===== config.mk =====
export PLATFORM = asap7
export DESIGN_NAME = crc_create
export DESIGN_NICKNAME = d
export VERILOG_FILES = /design/src/rtl/crc_pkg.sv /design/src/rtl/crc_create.sv
export SDC_FILE = /design/constraint.sdc
export NUM_CORES = 1
export LEC_CHECK = 0
export ABC_AREA = 1
export BUFFER_PORTS_ARGS = -buffer_cell BUFx4_ASAP7_75t_R
export CORE_AREA = 1 1 5.1 5.3
export CORNER = WC
export CTS_BUF_LIST = BUFx8_ASAP7_75t_R
export CTS_CLUSTER_SIZE = 24
export DETAILED_ROUTE_END_ITERATION = 8
export DIE_AREA = 0 0 6.1 6.3
export PLACE_DENSITY = 0.64
export SETUP_SLACK_MARGIN = 2.0
export SYNTH_ARGS = -nofsm -noshare
export SYNTH_HDL_FRONTEND = slang
export SYNTH_SLANG_ARGS = --single-unit

===== constraint.sdc =====
# times in ps, capacitances in fF
create_clock -name clk -period 610 [get_ports clk]
set_input_delay 91.5 -clock clk [delete_from_list [all_inputs] [get_ports clk]]
set_output_delay 91.5 -clock clk [all_outputs]
set_load 1 [all_outputs]

===== src/rtl/crc_pkg.sv =====
// Shared CRC-8 constants and the single-bit remainder step used by the
// serial generator, and later by the byte-wise CRC and the receiver checker.
package crc_pkg;

  localparam int                   CRC_WIDTH = 8;
  localparam logic [CRC_WIDTH-1:0] CRC_POLY  = 8'h07;
  localparam logic [CRC_WIDTH-1:0] CRC_INIT  = 8'h00;

  typedef logic [CRC_WIDTH-1:0] crc_t;

  // Non-reflected MSB-first step; the implicit x^WIDTH term is the feedback bit.
  function automatic crc_t crc_step_poly(input crc_t crc, input logic bit_v, input crc_t poly);
    logic fb;
    fb = crc[CRC_WIDTH-1] ^ bit_v;
    return {crc[CRC_WIDTH-2:0], 1'b0} ^ (fb ? poly : '0);
  endfunction

  function automatic crc_t crc_step(input crc_t crc, input logic bit_v);
    return crc_step_poly(crc, bit_v, CRC_POLY);
  endfunction

endpackage


===== src/rtl/crc_create.sv =====
// Bit-serial CRC-8 generator: absorbs one bit per enabled clock, MSB first.
// crc is registered and updates one clock after the sampling edge; no backpressure.
module crc_create
  import crc_pkg::*;
#(
  parameter int               WIDTH    = CRC_WIDTH,
  parameter logic [WIDTH-1:0] POLY     = CRC_POLY,
  parameter logic [WIDTH-1:0] INIT_VAL = CRC_INIT
) (
  input  logic             clk,
  input  logic             rst,
  input  logic             bit_in,
  input  logic             init,
  input  logic             enable,
  output logic [WIDTH-1:0] crc
);

  logic [WIDTH-1:0] crc_q;
  logic [WIDTH-1:0] crc_d;

  // init outranks enable so the frame builder can re-seed on any cycle.
  always_comb begin
    crc_d = crc_q;
    if (init) begin
      crc_d = INIT_VAL;
    end else if (enable) begin
      crc_d = crc_step_poly(crc_q, bit_in, POLY);
    end
  end

  always_ff @(posedge clk or negedge rst) begin
    if (!rst) begin
      crc_q <= INIT_VAL;
    end else begin
      crc_q <= crc_d;
    end
  end

  assign crc = crc_q;

endmodule


After elaboration in Yosys (flattened, before gate mapping)
Index checks and enable logic that the tools add are counted.
Cells by class
  multiplexer cells: 3
  bitwise logic cells: 2
  reduce and logical (&&, ||, !) cells: 1
Operators with widths (number)
  two-way mux 8 bit: 2
  bitwise XOR 8 x 3 -> 8 bit: 1
  two-way mux 3 bit: 1
  nonzero test 2 bit: 1
  bitwise XOR 1 bit: 1
Storage, ports and cells
  bits in registers: 8

Depth between registers and ports, before layout
Gate-level depths: netlist of run 1.
  depth after elaboration: 5
  gate-level depth with buffers: 5

Worst setup path before layout of run 1
Ideal clock, no wire load.
  path kind: reg2reg
  from: reg crc_q[7] (netlist: crc[7])
  to: reg crc_q[1] (netlist: crc[1])
  setup time: 36.5 ps
  data arrival time: 209.9 ps
  required time: 573.5 ps
  path slack: 363.6 ps
  cell stages (with the launch flop): 4
  buffers on the path: 0
  path through: DFFASRHQNx1 > XOR2x1 > XOR2x2 > OAI21x1
Between the ends
  longest elaborated chain between the ends: 5
Ends and longest elaborated chain
  start: declaration: line crc_create.sv:18  | logic [WIDTH-1:0] crc_q;
  start signal: assignment: line crc_create.sv:35  | crc_q <= crc_d;
  bitwise XOR 1 bit: line crc_pkg.sv:14  | fb = crc[CRC_WIDTH-1] ^ bit_v;
  two-way mux 3 bit: line crc_pkg.sv:15  | return {crc[CRC_WIDTH-2:0], 1'b0} ^ (fb ? poly : '0);
  bitwise XOR 8 x 3 -> 8 bit: line crc_pkg.sv:15
  two-way mux 8 bit: line crc_create.sv:26  | end else if (enable) begin
  two-way mux 8 bit: line crc_create.sv:24  | if (init) begin
No other way between the ends. The select of a mux whose other input is x is not followed.
A chain may end at the register's enable or synchronous reset.

Worst setup path in the final report of run 1
  from: reg crc_q[7] (netlist: crc[7])
  to: out crc[7]
RTL lines
  end: declaration: line crc_create.sv:15  | output logic [WIDTH-1:0] crc
No word-level cell between the ends.

==> results of run 1 <==
==> worst max-delay path: cells and delay by family (launching register included) <==
kind / cells / cell delay [ps]
buffers and inverters: 2 / 67
flip-flops: 1 / 102
==> cell families after synthesis <==
logic type	synth area share, %
xor gates and xnor gates	8.81
AOI/OAI and AO/OA	18.7
other	0.777
and+or+nand+nor	8.81
DFF	53.9
buffers and inverters	9.07
==> layout make-up <==
cell class              count  area share, %
inverters                  10           5.96
tie cells                   8           4.09
flip-flops and latches      8           35.4
well taps                  30           10.2
multi-input cells          16           23.9
clock buffers               3           6.13
repair buffers             12           14.3
==> cell usage after synthesis <==
cell type and instances:
INVx3 1, INVx2 3, AO21x1 1, OAI21x1 2, NOR2x2 1, NOR2x1 2, NAND2x1 2, DFFASRHQNx1 8
TIEHIx1 1, XOR2x2 2, INVx1 6, AO22x2 5, XOR2x1 1
==> layout by cell type (no fill, tap or decap) <==
master | netlist | layout
BUFx4 | 0 | 12
DFFASRHQNx1 | 8 | 8
TIEHIx1 | 1 | 8
INVx1 | 6 | 6
AO22x2 | 5 | 5
INVx2 | 3 | 3
BUFx8 | 0 | 3
XOR2x2 | 2 | 2
NOR2x1 | 2 | 2
NAND2x1 | 2 | 2
OAI21x1 | 2 | 2
NOR2x2 | 1 | 1
INVx3 | 1 | 1
XOR2x1 | 1 | 1
AO21x1 | 1 | 1
==> per-layer routing <==
| metal | track usage, % | share of wire [%] |
|---|---|---|
| M7 | 0 | 0 |
| M3 | 5.94 | 46 |
| M5 | 3.81 | 8.6 |
| M2 | 6.65 | 34 |
| M6 | 0 | 0 |
| M4 | 2.06 | 9.7 |
==> final timing paths <==
path | from | end
setup / recovery | crc[7]$_DFFE_PN0P_ | crc[7]
hold / removal | rst | crc[4]$_DFFE_PN0P_
setup reg to reg | crc[7]$_DFFE_PN0P_ | crc[2]$_DFFE_PN0P_
hold reg to reg | crc[4]$_DFFE_PN0P_ | crc[5]$_DFFE_PN0P_
max in group asynchronous | rst | crc[3]$_DFFE_PN0P_
min in group clk | init | crc[1]$_DFFE_PN0P_
==> power by group through the flow <==
stage / combinational [mW] / sequential (mW) / clock, mW
2_1_floorplan: 0.00256 / 0.00812 / 0
3_3_place_gp: 0.00443 / 0.00813 / 0
3_5_place_dp: 0.00443 / 0.00813 / 0
4_1_cts: 0.00445 / 0.00800 / 0.0175
5_1_grt: 0.00465 / 0.00801 / 0.0182
6_report: 0.00441 / 0.00800 / 0.0173
==> through the flow <==
| stage | cell area, um^2 | setup WS [ps] |
|---|---|---|
| 5_1_grt | 8.56 | 283 |
| 2_1_floorplan | 5.93 | 364 |
| 4_1_cts | 8.56 | 288 |
| 6_report | 8.56 | 291 |
| 3_3_place_gp | 8.03 | 333 |
| 3_5_place_dp | 8.03 | 332 |
==> results by group, run 1 <==
Place
  – # port buffers: 12
  – Placed Instances: 84
  – Gpl congestion: 0.465
  – DP Wirelength: 74.5 um

Critical path
  – Worst R2R Setup Slack: 355 ps
  – Critical path class: register to output port
  – Crit. End Element: output port
  – Slowest cell delay on critical path: 102 ps
  – Crit path max-delay cell type: DFFASRHQNx1
  – CP Max Fanout: 2
  – Critical path required time: 519 ps
  – Arr. time, crit path: 228 ps
  – Worst setup SP type: register
  – R2R depth: 3
  – Worst path cell trace: INVx1 > BUFx4

Timing
  – Period Utilization, post-route: 52.3%
  – Hold slack final: 34.6 ps
  – Setup violators final: 0
  – Max-slew violations: 0
  – Slew Limit Headroom: 71.4%
  – Max Freq: 3130 MHz
  – Min cycle time layout: 319 ps
  – Worst Skew: 0.941 ps
  – RSZ-0062 raised after global routing: false
  – Setup TNS: 0 ps
  – Worst Tran Pin Value: 91.6 ps
  – Hold Vio Cnt, Final: 0

Cells and area
  – Nets@finish: 64
  – Diode count: 0
  – Final-layout fill cell count: 103
  – Max reg flops: 8
  – Layout overhead on the synthesized area: 52.1%
  – Final Non-Filler Cells: 87
  – Footprint of the multi-input gates: 2.04 um^2
  – Share of layout cells above drive strength 1: 47.4%
  – FF+latch area: 3.03 um^2
  – Util after Layout: 52.2%

Clocking
  – CTS Buffer Depth: 2
  – Clock root buffer master: BUFx8
  – Sinks on Clock Net: 8
  – Setup repair bufs after CTS: 0
  – CTS hold repair buffers: 0
  – CTS buffer count: 3
  – Worst-skew pair later-pin latency: 58 ps
  – CTS tree: done
  – Htree depth: 1
  – PostCTS Resize Cnt: 0
  – Clock Pin Slew Worst Setup and Hold Paths: 15 ps

Floorplanning
  – Core area: 16.4 um^2
  – Row cnt: 15
  – Initial Util: 34.3%
  – Die Height: 6.30 um
  – Ports: 13
  – Die W: 6.10 um
  – DIE AREA: 38.4 um^2

Logic synthesis
  – Post-Syn Area: 5.63 um^2
  – Synth warn: 1
  – Mapped Cells: 35
  – Library cells used by synthesis: 13
  – Post-synth top area share: 53.9%
  – Seq/Total Area, Yosys: 53.9%
  – Syn_area_per_cell: 0.161 um^2
  – Dominant cell type by area after synthesis: DFFASRHQNx1
  – #FFs+latches synth: 8
  – Top cells by area, synth: DFFASRHQNx1 (54%), AO22x2 (13%), XOR2x2 (5.7%)

Outcome
  – Status: complete, no violations

Power
  – Sequential share of power: 26.9%
  – Max VDD drop: 0.922 mV
  – Cell Pwr Density: 3470 nW/um^2
  – Internal: 0.0229 mW
  – Switch Pwr: 0.00674 mW
  – Logic pwr share: 14.8%
  – Total power: 0.0297 mW
  – Static leakage: 97.9 nW
  – Clk pwr share: 58.3%
  – Switching Share: 22.7%

Routing
  – Wire length per cell: 1.07 um
  – M3 wire len: 43 um
  – Final WL: 93 um
  – Via Count: 386
  – Initial DRC Count: 5
  – M2 wire length: 32 um
  – DRT Pass-1 Iters: 2
  – Drt drc: 0
  – Drt via density: 4.44
  – M4 WL post-DR: 9 um
  – Routed Antenna Nets: 0

GRT
  – Largest net degree at the start of global routing: 9
  – Total GRT Usage: 3.67%
  – First-pass GRT wire length: 159 um
  – Congestion Overflow GR: 0
  – Number of global-route vias before repair: 380

Hold path
  – Hold Path Class: input pin to async pin

Flow run
  – Max Cap Viol: 0
No activity file was read; power rests on OpenSTA's default activity.
==> run 2, diff against run 1 <==
--- a/config.mk
+++ b/config.mk
@@ -13,7 +13,7 @@
 export CTS_CLUSTER_SIZE = 24
 export DETAILED_ROUTE_END_ITERATION = 8
 export DIE_AREA = 0 0 6.1 6.3
-export PLACE_DENSITY = 0.64
+export PLACE_DENSITY = 0.66
 export SETUP_SLACK_MARGIN = 2.0
 export SYNTH_ARGS = -nofsm -noshare
 export SYNTH_HDL_FRONTEND = slang
==> constraint.sdc (replaced) <==
# times in ps, capacitances in fF
create_clock -name clk -period 260 [get_ports clk]
set_input_delay 39 -clock clk [delete_from_list [all_inputs] [get_ports clk]]
set_output_delay 39 -clock clk [all_outputs]
set_load 1 [all_outputs]
==> run 2 against run 1 <==
- the flow now finishes with violations (setup timing)
- die area unchanged
- clock power increased by 130%
- global-route usage barely moved
- clock skew up 0.16 ps
- critical path depth unchanged
- setup slack worse by 290 ps
- first-iteration DRC count shrank 100%
- sequential cell count unchanged
- final area rose by 3.1%
- utilization increased by 1.6 points
- hold slack worse by 29 ps
- combinational power rose by 150%
- highest routed layer unchanged
==> results by group, run 2 (synthesized netlist as in run 1, its figures left out) <==
Place
  – Gpl congestion: 0.466 (+0.15%)
  – DP Wirelength: 75.7 um (+1.6%)
  – Pre-CTS WS: 6.19 ps (-326 ps)
  – # port buffers: 12 (unchanged)

Routing
  – Initial DRC Count: 0 (-5)
  – Via Count: 389 (+0.78%)
  – Drt via density: 4.32 (-2.6%)
  – Routed Antenna Nets: 0 (unchanged)
  – Final WL: 99 um (+6.5%)
  – Wire length per cell: 1.10 um (+2.9%)
  – DRT Pass-1 Iters: 1 (-1)
  – Drt drc: 0 (unchanged)

Clocking
  – Clock Pin Slew Worst Setup and Hold Paths: 15 ps (about the same)
  – CTS buffer count: 3 (unchanged)
  – Sinks on Clock Net: 8 (unchanged)
  – Htree depth: 1 (unchanged)
  – CTS Buffer Depth: 2 (unchanged)
  – Clock root buffer master: BUFx8
  – CTS tree: done
  – Worst-skew pair later-pin latency: 58 ps (about the same)

Power
  – Clk pwr share: 57.7% (-0.6 points)
  – Internal: 0.0543 mW (+140%)
  – Static leakage: 104 nW (+6.2%)
  – Switching Share: 22.8% (+0.12 points)
  – Switch Pwr: 0.0160 mW (+140%)
  – Cell Pwr Density: 7990 nW/um^2 (+130%)
  – Max VDD drop: 2.24 mV (+140%)
  – Logic pwr share: 15.6% (+0.8 points)
  – Sequential share of power: 26.7% (-0.2 points)

Timing
  – Setup violators final: 1 (+1)
  – Hold Vio Cnt, Final: 0 (unchanged)
  – Worst Skew: 1.10 ps (+0.157 ps)
  – Post-route setup slack: -0.0780 ps (-291 ps)
  – Max-slew violations: 0 (unchanged)
  – Period Utilization, post-route: 100%
  – Max Freq: 3850 MHz
  – Worst Tran Pin Value: 88.9 ps (-2.67 ps)
  – Slew Limit Headroom: 72.2% (+0.83 points)
  – RSZ-0062 raised after global routing: true
  – Min cycle time layout: 260 ps

Critical path
  – Worst R2R Start: crc[7]$_DFFE_PN0P_
  – Worst R2R Setup Slack: 8 ps (-346 ps)
  – Arr. time, crit path: 221 ps (-7 ps)
  – Critical path class: register to output port
  – Crit. End Element: output port
  – CP Max Fanout: 2 (unchanged)
  – Worst setup SP type: register
  – Critical path required time: 221 ps (-297 ps)
  – R2R depth: 3 (unchanged)
  – R2r endpoint: crc[2]$_DFFE_PN0P_

Cells and area
  – Final-layout fill cell count: 90 (-13%)
  – Util after Layout: 53.8% (+1.6 points)
  – Most frequent cells in the layout: BUFx4 (11), DFFASRHQNx1 (8), TIEHIx1 (8)
  – Diode count: 0 (unchanged)
  – Share of layout cells above drive strength 1: 53.3% (+6.0 points)
  – Max reg flops: 8 (unchanged)
  – Leading cell type in the layout, fill and taps excluded: BUFx4
  – Nets@finish: 67 (+4.7%)
  – Layout overhead on the synthesized area: 56.7%

Floorplanning
  – Initial Util: 34.3% (unchanged)
  – Core area: 16.4 um^2 (unchanged)
  – Die W: 6.10 um (unchanged)
  – Ports: 13 (unchanged)
  – Row cnt: 15 (unchanged)
  – DIE AREA: 38.4 um^2 (unchanged)
  – Die Height: 6.30 um (unchanged)

GRT
  – Congestion Overflow GR: 0 (unchanged)
  – First-pass GRT wire length: 164 um (+3.1%)
  – Total GRT Usage: 3.62% (-0.041 points)
  – Number of global-route vias before repair: 369 (-2.9%)
  – Largest net degree at the start of global routing: 9 (unchanged)

Outcome
  – Failing checks: setup timing
  – Status: finished, violations left

Hold path
  – Hold Path Class: input pin to async pin

Flow run
  – Max Cap Viol: 0 (unchanged)
[run 2: cell count changes in the layout (fill, tap and decap cells not counted), sizes merged]
cell,delta
BUF,+3
[run 2: worst max path at each step]
| stage | startpoint | slack, ps | endpoint |
|---|---|---|---|
| 6_report | crc[7]$_DFFE_PN0P_ | -0.08 | crc[7] |
| 5_1_grt | crc[7]$_DFFE_PN0P_ | -7 | crc[7] |
| 4_1_cts | crc[7]$_DFFE_PN0P_ | -2 | crc[7] |
| 3_5_place_dp | crc[7]$_DFFE_PN0P_ | 6 | crc[2]$_DFFE_PN0P_ |
| 3_3_place_gp | crc[7]$_DFFE_PN0P_ | 10 | crc[2]$_DFFE_PN0P_ |
| 2_1_floorplan | crc[7]$_DFFE_PN0P_ | 14 | crc[1]$_DFFE_PN0P_ |
[run 2: metal layers]
layer	up-vias	GRT usage, %	wire length [um]
M1	147	-	-
M2	210	6.74	35
M3	22	6.27	47
M4	10	2.41	10
M5	0	2.72	6
M6	0	0	0
M7	-	0	0
[run 2: cell type report]
cell class | count | area (um^2) | area share (%)
clock buffers | 3 | 0.525 | 5.95
tie cells | 8 | 0.350 | 3.97
multi-input cells | 16 | 2.04 | 23.1
well taps | 30 | 0.875 | 9.92
repair buffers | 15 | 1.46 | 16.5
inverters | 10 | 0.539 | 6.12
flip-flops and latches | 8 | 3.03 | 34.4
[run 2: metrics by stage]
stage | hold slack [ps] | total power [mW] | std cells | TNS, ps | cell area (um^2)
2_1_floorplan | 10.8 | 0.0250 | 42 | 0 | 5.93
3_3_place_gp | 44.3 | 0.0293 | 84 | 0 | 8.03
3_5_place_dp | 44.6 | 0.0294 | 84 | 0 | 8.03
4_1_cts | 6.07 | 0.0704 | 88 | -1.98 | 8.65
5_1_grt | 7.36 | 0.0729 | 90 | -6.76 | 8.82
6_report | 5.45 | 0.0704 | 90 | -0.0780 | 8.82
[run 2: timing repair]
action                     4_1_cts  5_1_grt
setup endpoints to repair        1        4
hold endpoints to repair         8        0
pin swaps                        0        0
gates cloned                     0        0
setup buffers                    0        2
hold buffers                     1        0
resized for setup                1        2
[run 2: power by group through the flow]
stage / clock (mW) / combinational (mW) / sequential (mW)
finish: 0.0406 / 0.0110 / 0.0188
global route: 0.0424 / 0.0117 / 0.0188
CTS: 0.0411 / 0.0105 / 0.0187
detailed placement: 0 / 0.0103 / 0.0190
global placement: 0 / 0.0103 / 0.0190
floorplan: 0 / 0.00597 / 0.0190
[run 2: worst max-delay path, stage by stage, from the launching register on]
cell and delay [ps]:
DFFASRHQNx1 101, INVx1 31, BUFx4f 31
